`src/rtl/ff_arb_pkg.sv`:
```
// Shared definitions for the flip-flop bank load arbiter.
package ff_arb_pkg;

  // Upper bound on the number of requesters the picker is built for.
  localparam int unsigned MAX_NREQ = 8;

  // Controller state encoding.
  typedef enum logic [1:0] {
    IDLE  = 2'd0,
    LOAD  = 2'd1,
    CLEAR = 2'd2,
    GAP   = 2'd3
  } arb_state_t;

endpackage

```
`src/rtl/ff_load_arbiter_rr_pick.sv`:
```
// Round-robin picker: first set request at or after ptr, wrapping modulo NREQ.
module rr_pick
  import ff_arb_pkg::*;
#(
  parameter int unsigned NREQ = 4
) (
  input  logic [NREQ-1:0]         req,
  input  logic [$clog2(NREQ)-1:0] ptr,
  output logic [$clog2(NREQ)-1:0] winner,
  output logic                    any_req
);

  localparam int unsigned PW = $clog2(NREQ);

  logic          w_found;
  logic [PW-1:0] w_idx;

  // Scan upward from ptr; the loop is sized for MAX_NREQ and masked to NREQ.
  always_comb begin
    winner  = '0;
    w_found = 1'b0;
    w_idx   = '0;
    for (int unsigned i = 0; i < MAX_NREQ; i++) begin
      if (i < NREQ) begin
        w_idx = PW'((32'(ptr) + i) % NREQ);
        if (!w_found && req[w_idx]) begin
          w_found = 1'b1;
          winner  = w_idx;
        end
      end
    end
  end

  assign any_req = |req;

endmodule

```
`src/rtl/ff_load_arbiter.sv`:
```
// Round-robin controller that shares one clock-enabled, sync-reset register
// bank among NREQ requesters, with a guard gap after each load.
module ff_load_arbiter
  import ff_arb_pkg::*;
#(
  parameter int unsigned NREQ       = 4,
  parameter int unsigned WIDTH      = 8,
  parameter int unsigned GAP_CYCLES = 2
) (
  input  logic                    Clk,
  input  logic                    reset_n,
  input  logic [NREQ-1:0]         req,
  input  logic [NREQ*WIDTH-1:0]   data,
  input  logic                    clr_req,
  output logic [NREQ-1:0]         ack,
  output logic [$clog2(NREQ)-1:0] grant_id,
  output logic [WIDTH-1:0]        reg_D,
  output logic                    reg_ce,
  output logic                    reg_reset,
  output logic                    busy
);

  localparam int unsigned PW = $clog2(NREQ);
  localparam int unsigned CW = (GAP_CYCLES > 1) ? $clog2(GAP_CYCLES) : 1;
  localparam logic [CW-1:0] GAP_START = CW'((GAP_CYCLES > 0) ? GAP_CYCLES - 1 : 0);

  arb_state_t      r_state;
  logic [PW-1:0]   r_ptr;
  logic [CW-1:0]   r_gap;
  logic [NREQ-1:0] r_ack;
  logic [PW-1:0]   r_grant;
  logic [WIDTH-1:0] r_D;
  logic            r_ce;
  logic            r_rst;
  logic            r_busy;

  logic [PW-1:0]   w_winner;
  logic            w_any;
  logic [PW-1:0]   w_ptr_next;

  rr_pick #(.NREQ(NREQ)) u_pick (
    .req     (req),
    .ptr     (r_ptr),
    .winner  (w_winner),
    .any_req (w_any)
  );

  assign w_ptr_next = (r_grant == PW'(NREQ - 1)) ? '0 : r_grant + PW'(1);

  // Controller FSM; every output is a register set on entry to the state it belongs to.
  always_ff @(posedge Clk or negedge reset_n) begin
    if (!reset_n) begin
      r_state <= IDLE;
      r_ptr   <= '0;
      r_gap   <= '0;
      r_ack   <= '0;
      r_grant <= '0;
      r_D     <= '0;
      r_ce    <= 1'b0;
      r_rst   <= 1'b0;
      r_busy  <= 1'b0;
    end else begin
      r_ack <= '0;
      r_ce  <= 1'b0;
      r_rst <= 1'b0;
      case (r_state)
        IDLE: begin
          if (clr_req) begin
            r_state <= CLEAR;
            r_rst   <= 1'b1;
            r_busy  <= 1'b1;
          end else if (w_any) begin
            r_state <= LOAD;
            r_grant <= w_winner;
            r_D     <= data[32'(w_winner)*WIDTH +: WIDTH];
            r_ce    <= 1'b1;
            r_ack   <= {{(NREQ-1){1'b0}}, 1'b1} << w_winner;
            r_busy  <= 1'b1;
          end
        end
        LOAD: begin
          r_ptr <= w_ptr_next;
          if (GAP_CYCLES == 0) begin
            r_state <= IDLE;
            r_busy  <= 1'b0;
          end else begin
            r_state <= GAP;
            r_gap   <= GAP_START;
          end
        end
        CLEAR: begin
          r_state <= IDLE;
          r_busy  <= 1'b0;
        end
        GAP: begin
          if (r_gap == '0) begin
            r_state <= IDLE;
            r_busy  <= 1'b0;
          end else begin
            r_gap <= r_gap - CW'(1);
          end
        end
        default: begin
          r_state <= IDLE;
          r_busy  <= 1'b0;
        end
      endcase
    end
  end

  assign ack       = r_ack;
  assign grant_id  = r_grant;
  assign reg_D     = r_D;
  assign reg_ce    = r_ce;
  assign reg_reset = r_rst;
  assign busy      = r_busy;

endmodule

```
`config.mk`:
```
export PLATFORM = ihp-sg13g2
export DESIGN_NAME = ff_load_arbiter
export DESIGN_NICKNAME = d
export VERILOG_FILES = /design/src/rtl/ff_arb_pkg.sv /design/src/rtl/ff_load_arbiter_rr_pick.sv /design/src/rtl/ff_load_arbiter.sv
export SDC_FILE = /design/constraint.sdc
export NUM_CORES = 1
export LEC_CHECK = 0
export BUFFER_PORTS_ARGS = -buffer_cell sg13g2_buf_4
export CAP_MARGIN = 20
export CORE_MARGIN = 20
export CORE_UTILIZATION = 53
export DETAILED_ROUTE_END_ITERATION = 8
export PLACE_DENSITY = 0.84
export SLEW_MARGIN = 5
export SYNTH_ARGS = -nofsm -noshare
export SYNTH_HDL_FRONTEND = slang
export SYNTH_SLANG_ARGS = --single-unit
```
`constraint.sdc`:
```
create_clock -name Clk -period 2.1 [get_ports Clk]
set_clock_uncertainty 0.05 [all_clocks]
set_input_delay 0.105 -clock Clk [delete_from_list [all_inputs] [get_ports Clk]]
set_output_delay 0.105 -clock Clk [all_outputs]
set_load 0.005 [all_outputs]
```
==> results of run 1 <==
[how the worst min path moves through the flow]
stage                from         to  slack [ns]  cells past startpoint
2_1_floorplan     reset_n     ack[0]        0.15                      0
6_report         data[18]   reg_D[2]        0.01                      3
5_1_grt          data[18]   reg_D[2]       0.008                      3
4_1_cts          data[18]   reg_D[2]        0.01                      3
3_3_place_gp      clr_req  reg_reset        0.23                      3
3_5_place_dp   r_state[1]  reg_reset        0.23                      1
[per-layer routing]
layer,track usage,part of all wire,up-vias
Metal5,0,0,-
Metal2,0.198,0.61,501
Metal3,0.0898,0.37,32
Metal1,-,-,612
Metal4,0,0.026,0
[registers in the layout (all words and copies together) (netlist names)]
| signal | count |
|---|---|
| reg_reset | 1 |
| grant_id | 2 |
| busy | 1 |
| r_ptr | 2 |
| ack | 4 |
| r_gap | 1 |
| reg_D | 8 |
| reg_ce | 1 |
| r_state | 2 |
[cell type report]
type | instances | area share
inverter | 17 | 0.0312
clock buffer | 5 | 0.0153
multi-input combinational | 88 | 0.291
sequential | 22 | 0.363
clock inverter | 2 | 0.00367
timing repair buffer | 66 | 0.296
[cell families after synthesis]
group | count (synthesis) | share of synthesized area
buf+inv | 24 | 0.114
flops | 22 | 0.493
simple gates | 50 | 0.209
compound gates | 37 | 0.178
xor+xnor | 1 | 0.00663
[worst max-delay path: cells and delay by family, from the launching register on]
family          cells  cell delay, ns
compound gates      1            0.11
buf+inv             2            0.34
flops               1            0.25
simple gates        3            0.51
[through the flow]
step / worst slack (ns) / instance area (um2)
after global routing: 0.567 / 2970
after detailed placement: 0.751 / 2910
final: 0.729 / 2970
after CTS: 0.748 / 2970
after floorplan: 1.01 / 2190
after global placement: 0.867 / 2910
[synth_stat cells]
library cell  number  area, um2
dfrbpq_1          22       1080
inv_1             17       92.5
o21ai_1           17        154
nor2_1            12       87.1
a21oi_1           10       90.7
nand2b_1          10       90.7
a221oi_1           9        131
nand4_1            8       87.1
nand2_1            6       43.5
buf_8              4       94.3
nor3_1             3       27.2
and3_1             2       25.4
nand2_2            2       21.8
nor2b_1            2       18.1
a21o_2             1       14.5
buf_1              1       7.26
buf_16             1       45.4
buf_2              1       9.07
nand3_1            1       9.07
nand3b_1           1       12.7
nor2_2             1       10.9
nor2b_2            1       12.7
nor4_1             1       10.9
xor2_1             1       14.5
[power by group through the flow]
stage | sequential [mW] | clock, mW | combinational [mW]
after detailed placement | 0.889 | 0 | 0.537
after global placement | 0.887 | 0 | 0.525
final | 0.878 | 0.139 | 0.536
after floorplan | 0.870 | 0 | 0.342
after global routing | 0.892 | 0.157 | 0.599
after CTS | 0.877 | 0.141 | 0.542
==> flow_summary_export.csv, run 1 <==
group,metric,value,unit
global_route,track_usage,0.0682,
timing,timing.hold.ws,0.0139,ns
route,first_pass_iters,4,
cells_and_area,instances_no_fill,200,
worst_setup_path,r2r-start,"r_state[0]",
timing,setup_viol,0,
clocking,post-cts-setup-buffers,0,
clocking,cts-root-buf,"buf_2",
yosys,mappedNetlistNets,173,
yosys,netlist_instances,134,
yosys,ys_types,24,
power,pwr-share-comb,0.345,
timing,fin_setup_tns,0,ns
power,clockPowerShare,0.089,
die,tap_cells,0,
worst_setup_path,rrSetupSlack,0.73,ns
hold_path,hp-class,"in2reg",
place,io_buffer_count,55,
die,dieArea,0.0109,mm2
route,route.detailed.drc,0,
worst_setup_path,startpoint,"r_state[0]",
worst_setup_path,cpPeakStageDelay,0.25,ns
worst_setup_path,reg2reg_to,"reg_D[3]",
timing,finalMaxSlewViolations,0,
timing,relSlewSlack,0.891,
die,initial_utilization,0.567,
worst_setup_path,crit_slowest_cell,"dfrbpq_1",
clocking,clkSlewWorstSetupHoldPaths,0.08,ns
worst_setup_path,start_kind,"flip-flop",
timing,fin_crit,1.37,ns
route,wl_per_cell,25.8,um
place,placedCellCount,193,
cells_and_area,antennaDiodeCount,0,
power,p_switching,424,uW
clocking,cts_resized,0,
clocking,clk_latency,0.21,ns
worst_setup_path,reg2regPathDepth,6,
route,num_vias,1145,
yosys,ys_seq_elements,22,
worst_setup_path,critPathKind,"reg2reg",
global_route,antenna_found_initial,0,
route,wl_metal4,133,um
global_route,grt_pass1_vias,1155,
global_route,grt_max_degree,9,
cells_and_area,final_common_cell,"buf_4",
route,wl_metal3,1890,um
die,die_x,104,um
yosys,yosysWarningCount,1,
timing,worst_slew_pin_slew,0.274,ns
yosys,synth_area_per_cell,16.3,um2
place,place.gp.congestion,0.516,
run,maxCapViolCount,0,
power,p_total,1.55,mW
global_route,overflow,0,
timing,drv_fanout,0,
power,seqPwrFrac,0.565,
die,core,0.00386,mm2
power,power.density_cell_area,523,mW/mm2
cells_and_area,multi_input_comb_area,862,um2
cells_and_area,seq_area,0.00108,mm2
route,wl_metal2,3140,um
power,switching_share,0.273,
place,dpl.hpwl,4390,um
yosys,ys_seq_area_frac,0.493,
global_route,grt_pass1_wl,7890,um
worst_setup_path,cp.arrival,1.38,ns
worst_setup_path,crit_fanout,8,
power,leakage,80.5,nW
die,io-pin-count,56,
power,intPower,1.13,mW
timing,finalCritPeriodShare,0.653,
die,die_h,104,um
route,detail-route-antenna-nets,0,
worst_setup_path,endpoint,"reg_D[3]",
clocking,htreeDepth,2,
route,drtIter0Drc,88,
power,ir_drop,7.12,mV
cells_and_area,nets,239,
status,outcome,"completed",
cells_and_area,area_growth,35.6,%
cells_and_area,nFillCells,166,
yosys,synthesis.area,0.00219,mm2
clocking,cts_buffers,5,
die,rows,16,
cells_and_area,utilization,0.768,
timing,rsz0062_at_grt,"no",
worst_setup_path,worstPathRequired,2.11,ns
timing,max_clock_freq,729,MHz
clocking,cts_hold_buf,0,
cells_and_area,mostFrequentLayoutCells,"55 x buf_4, 22 x dfrbpq_1, 19 x inv_1",
cells_and_area,drive_gt1_frac,0.325,
worst_setup_path,cp-end-kind,"flip-flop",
worst_setup_path,path_cells,"nor3_1, nand2b_1, inv_1, buf_1, nor2_1, a221oi_1",
clocking,cts.path.max_buffers,2,
clocking,cts_tree,"done",
clocking,cts.sinks,22,
timing,hold_viol,0,
route,vias_per_cell,5.73,
route,drt-total-wl,5170,um
Note: power is estimated with default switching activity, not from simulation.
==> inputs of run 2 (changes only) <==
Settings changed: CORE_UTILIZATION 53 to 44, PLACE_DENSITY 0.84 to 0.74.
Clock period 2.1 ns to 1.24 ns, I/O delays scaled along.
==> flow_summary_export.csv, run 2 (synthesis gave the netlist of run 1 again) <==
group,metric,value,unit
timing,fin_crit,1.16,ns
route,top_layer,"Metal4",
timing,finalCritPeriodShare,0.936,
timing,setup_viol,0,
cells_and_area,final_common_cell,"buf_4",
cells_and_area,instances_no_fill,210,
timing,drv_fanout,0,
route,wl_metal4,179,um
clocking,clkSlewWorstSetupHoldPaths,0.04,ns
die,io-pin-count,56,
clocking,clk_latency,0.19,ns
power,p_switching,739,uW
worst_setup_path,crit_fanout,8,
global_route,antenna_found_initial,0,
cells_and_area,largest_reg_flops,8,
power,leakage,110,nW
cells_and_area,antennaDiodeCount,0,
worst_setup_path,cp-end-kind,"flip-flop",
cells_and_area,mostFrequentLayoutCells,"60 x buf_4, 22 x dfrbpq_1, 19 x inv_1",
place,dpl.hpwl,4280,um
global_route,grt_pass1_vias,1305,
cells_and_area,postLayoutCellArea,0.00314,mm2
worst_setup_path,critPathKind,"reg2reg",
die,die_x,111,um
route,drtIter0Drc,78,
timing,hold_viol,0,
worst_setup_path,cp.depth,6,
route,num_vias,1214,
route,wl_metal3,2350,um
worst_setup_path,cp.arrival,1.15,ns
run,maxCapViolCount,0,
power,ir_drop,5.68,mV
worst_setup_path,path_cells,"nand2b_1, nand3_1, and3_1, buf_1, o21ai_1, a221oi_1",
die,die_h,111,um
timing,rsz0062_at_grt,"yes",
global_route,grt_pass1_wl,8560,um
place,place.gp.congestion,0.544,
die,initial_utilization,0.486,
timing,worst_slew_pin_slew,0.240,ns
hold_path,worstHoldPathCells,3,
worst_setup_path,crit_slowest_cell,"dfrbpq_1",
clocking,htreeDepth,2,
cells_and_area,drive_gt1_frac,0.338,
route,detail-route-antenna-nets,0,
worst_setup_path,reg2regPathDepth,6,
route,drt-total-wl,5370,um
route,wl_per_cell,25.6,um
timing,layout_setup_ws,0.0791,ns
global_route,overflow,0,
worst_setup_path,start_kind,"flip-flop",
die,core,0.00450,mm2
worst_setup_path,path_buf_inv,1,
cells_and_area,utilization,0.697,
clocking,cts-root-buf,"buf_4",
die,rows,17,
timing,relSlewSlack,0.904,
power,seqPwrFrac,0.538,
timing,finalMaxSlewViolations,0,
power,p_total,2.76,mW
place,placedCellCount,197,
status,outcome,"completed",
place,io_buffer_count,55,
route,wl_metal2,2840,um
hold_path,hp-class,"in2reg",
global_route,track_usage,0.0647,
clocking,cts_buffers,5,
worst_setup_path,cpPeakStageDelay,0.21,ns
die,dieArea,0.0122,mm2
cells_and_area,nets,249,
timing,max_clock_freq,861,MHz
power,intPower,2.02,mW
clocking,cts.path.max_buffers,2,
power,switching_share,0.267,
place,pre_cts_ws,0.0738,ns
cells_and_area,area_growth,43.4,%
worst_setup_path,worstPathRequired,1.23,ns
route,route.detailed.drc,0,
route,first_pass_iters,4,
power,clockPowerShare,0.110,
power,power.density_cell_area,880,mW/mm2
cells_and_area,nFillCells,228,
place,place_area,0.00294,mm2
global_route,grt_max_degree,9,
clocking,cts_tree,"done",
clocking,cts.sinks,22,
route,vias_per_cell,5.78,
die,tap_cells,0,
worst_setup_path,crit_family,"simple AND/OR/NAND/NOR gates",
power,pwr-share-comb,0.351,
==> run 2: worst paths after layout <==
path                       startpoint        to  slack (ns)
max                          r_ptr[1]  reg_D[3]        0.08
min                          data[16]  reg_D[0]        0.01
max reg2reg                  r_ptr[1]  reg_D[3]        0.08
min reg2reg                     r_gap     r_gap        0.27
max in group asynchronous     reset_n    reg_ce        0.80
min in group asynchronous     reset_n  r_ptr[1]        0.03
==> run 2: layout make-up <==
cell class                      count  area [um2]  area share
Multi-Input combinational cell     88         873       0.278
Clock inverter                      2        10.9     0.00347
Inverter                           17        92.5      0.0295
Timing Repair Buffer               76        1010       0.323
Sequential cell                    22        1080       0.343
Clock buffer                        5        72.6      0.0231
==> run 2: what timing repair did <==
item,CTS,global route
setup buffers,0,0
hold buffers,6,0
resized for setup,0,5
endpoints found under the setup margin,0,8
hold endpoints to repair,6,0
==> run 2: power by group through the flow <==
stage | Sequential [mW] | Combinational [mW] | Clock [mW]
after detailed placement | 1.50 | 0.938 | 0
after global placement | 1.48 | 0.923 | 0
after CTS | 1.49 | 0.963 | 0.313
final | 1.49 | 0.971 | 0.305
after global routing | 1.52 | 1.08 | 0.337
after floorplan | 1.47 | 0.580 | 0
==> run 2: metrics by stage <==
step,hold slack [ns],setup TNS (ns)
floorplan,0.106,0
global placement,0.183,0
detailed placement,0.183,0
CTS,0.0000313,0
global route,0.00916,-0.0153
finish,0.00976,0
==> run 2: tightest hold or removal path: cells and delay by family <==
family          cells  cell delay (ns)
compound gates      1             0.06
simple gates        1             0.04
buf+inv             1             0.06
==> run 2: metal layers <==
metal,track usage,vias to the layer above
Metal3,0.0968,25
Metal2,0.171,554
Metal4,0,0
Metal5,0,-
Metal1,-,635
==> inputs of run 3 (changes only) <==
Settings changed: CELL_PAD_IN_SITES_DETAIL_PLACEMENT set to 1, CELL_PAD_IN_SITES_GLOBAL_PLACEMENT set to 2, CORE_ASPECT_RATIO set to 1.4, CORE_MARGIN 20 to 25, CORE_UTILIZATION 44 to 27.
==> flow_summary_export.csv, run 3 (synthesis gave the netlist of run 1 again) <==
group,metric,value,unit
status,outcome,"completed",
global_route,use_metal3,0.0680,
timing,finalMaxSlewViolations,0,
cells_and_area,mostFrequentLayoutCells,"62 x buf_4, 21 x dfrbpq_1, 19 x inv_1",
worst_setup_path,worstPathRequired,1.25,ns
hold_path,hold_path_startpoint,"data[16]",
die,tap_cells,0,
cells_and_area,instances_no_fill,210,
worst_setup_path,start_kind,"primary input",
clocking,cts.sinks,22,
worst_setup_path,cp-end-kind,"flip-flop",
worst_setup_path,rrSetupSlack,0.11,ns
route,detail-route-antenna-nets,0,
hold_path,hp-class,"in2reg",
hold_path,worstHoldPathCells,3,
route,drt-total-wl,6240,um
cells_and_area,largest_reg_flops,8,
die,rows,27,
clocking,clkSlewWorstSetupHoldPaths,0.05,ns
timing,drv_fanout,0,
worst_setup_path,reg2reg_to,"reg_D[6]",
global_route,grt_use_metal4,0.000954,
place,placedCellCount,198,
cells_and_area,drive_gt1_frac,0.338,
die,die_h,157,um
route,drtIter0Drc,84,
worst_setup_path,cpPeakStageDelay,0.36,ns
hold_path,min_to,"reg_D[0]",
route,vias_per_cell,5.88,
clocking,cts-root-buf,"buf_4",
route,wl_per_cell,29.7,um
die,core,0.00769,mm2
cells_and_area,final_common_cell,"buf_4",
clocking,cts_buffers,5,
route,route.detailed.drc,0,
place,place_area,0.00296,mm2
worst_setup_path,cp.arrival,1.15,ns
clocking,cts.path.max_buffers,2,
timing,rsz0062_at_grt,"no",
timing,worst_slew_pin_slew,0.249,ns
global_route,antenna_found_initial,0,
clocking,clk_latency,0.19,ns
power,leakage,287,nW
cells_and_area,postLayoutCellArea,0.00312,mm2
worst_setup_path,path_buf_inv,3,
power,power.density_cell_area,893,mW/mm2
worst_setup_path,cp_common_cell,"buf_4",
global_route,grt_pass1_wl,9240,um
power,ir_drop,4.26,mV
worst_setup_path,crit_family,"buffers and inverters",
global_route,busiest_layer,"Metal2",
run,maxCapViolCount,0,
cells_and_area,utilization,0.406,
die,dieArea,0.0197,mm2
route,num_vias,1234,
cells_and_area,nets,249,
worst_setup_path,critPathKind,"in2reg",
global_route,grt_max_degree,9,
cells_and_area,antennaDiodeCount,0,
timing,max_clock_freq,880,MHz
timing,hold_viol,0,
die,initial_utilization,0.285,
timing,relSlewSlack,0.901,
global_route,overflow,0,
timing,finalCritPeriodShare,0.917,
die,die_x,126,um
worst_setup_path,r2r-start,"r_ptr[1]",
worst_setup_path,crit_fanout,7,
cells_and_area,area_growth,42.7,%
worst_setup_path,cp.depth,7,
die,io-pin-count,56,
place,dpl.hpwl,5290,um
place,io_buffer_count,55,
global_route,track_usage,0.0437,
worst_setup_path,reg2regPathDepth,6,
clocking,cts_tree,"done",
timing,setup_viol,0,
clocking,htreeDepth,2,
power,p_total,2.79,mW
worst_setup_path,crit_slowest_cell,"dlygate4sd3_1",
timing,fin_setup_tns,0,ns
timing,fin_crit,1.14,ns
worst_setup_path,path_cells,"dlygate4sd3_1, buf_4, nor3_1, nand3b_1, buf_4, a21oi_1, a221oi_1",
global_route,grt_pass1_vias,1345,
place,place.gp.congestion,0.531,
route,first_pass_iters,4,
global_route,grt_use_metal2,0.111,
==> run 3: cell types whose count changed in the layout (fill, tap and decap cells not counted), sizes merged <==
cell,delta
dlygate4sd3,-2
buf,+2
==> run 3: area by class of cell <==
class / count / area [um2]
Timing Repair Buffer: 76 / 1010
Clock buffer: 5 / 72.6
Clock inverter: 2 / 10.9
Multi-Input combinational cell: 88 / 862
Inverter: 17 / 92.5
Fill cell: 564 / 4570
Sequential cell: 22 / 1080
==> run 3: worst max path at each step <==
| stage | endpoint | startpoint |
|---|---|---|
| after global placement | reg_D[4] | r_state[1] |
| final | reg_D[6] | clr_req |
| after floorplan | reg_D[0] | r_ptr[1] |
| after CTS | reg_D[6] | clr_req |
| after global routing | reg_D[1] | r_ptr[1] |
| after detailed placement | reg_D[6] | r_ptr[1] |
==> run 3: report_power, final <==
part	switching [mW]	internal, mW
registers	0.124	1.36
clock network	0.157	0.153
logic	0.477	0.521
==> run 3: repair_timing <==
item	CTS	global route
resized for setup	0	3
hold endpoints to repair	4	0
hold buffers	4	0
setup endpoints to repair	0	6
setup buffers	0	1
==> run 3: per-layer routing <==
metal | routed length (um) | vias to the layer above
Metal5 | 7 | -
Metal4 | 88 | 4
Metal3 | 2770 | 19
Metal2 | 3380 | 577
Metal1 | - | 634
==> run 3: stage by stage <==
step                      setup slack, ns  hold slack [ns]
after detailed placement           0.0758            0.188
after floorplan                     0.153            0.106
final                               0.103          0.00787
after global placement              0.144            0.186
after global routing              0.00303        0.0000394
after CTS                          0.0605        0.0000686
==> run 3: worst min-delay path, cell delays in order <==
cell,delay (ns)
buf_4,0.06
nand2b_1,0.04
a221oi_1,0.06
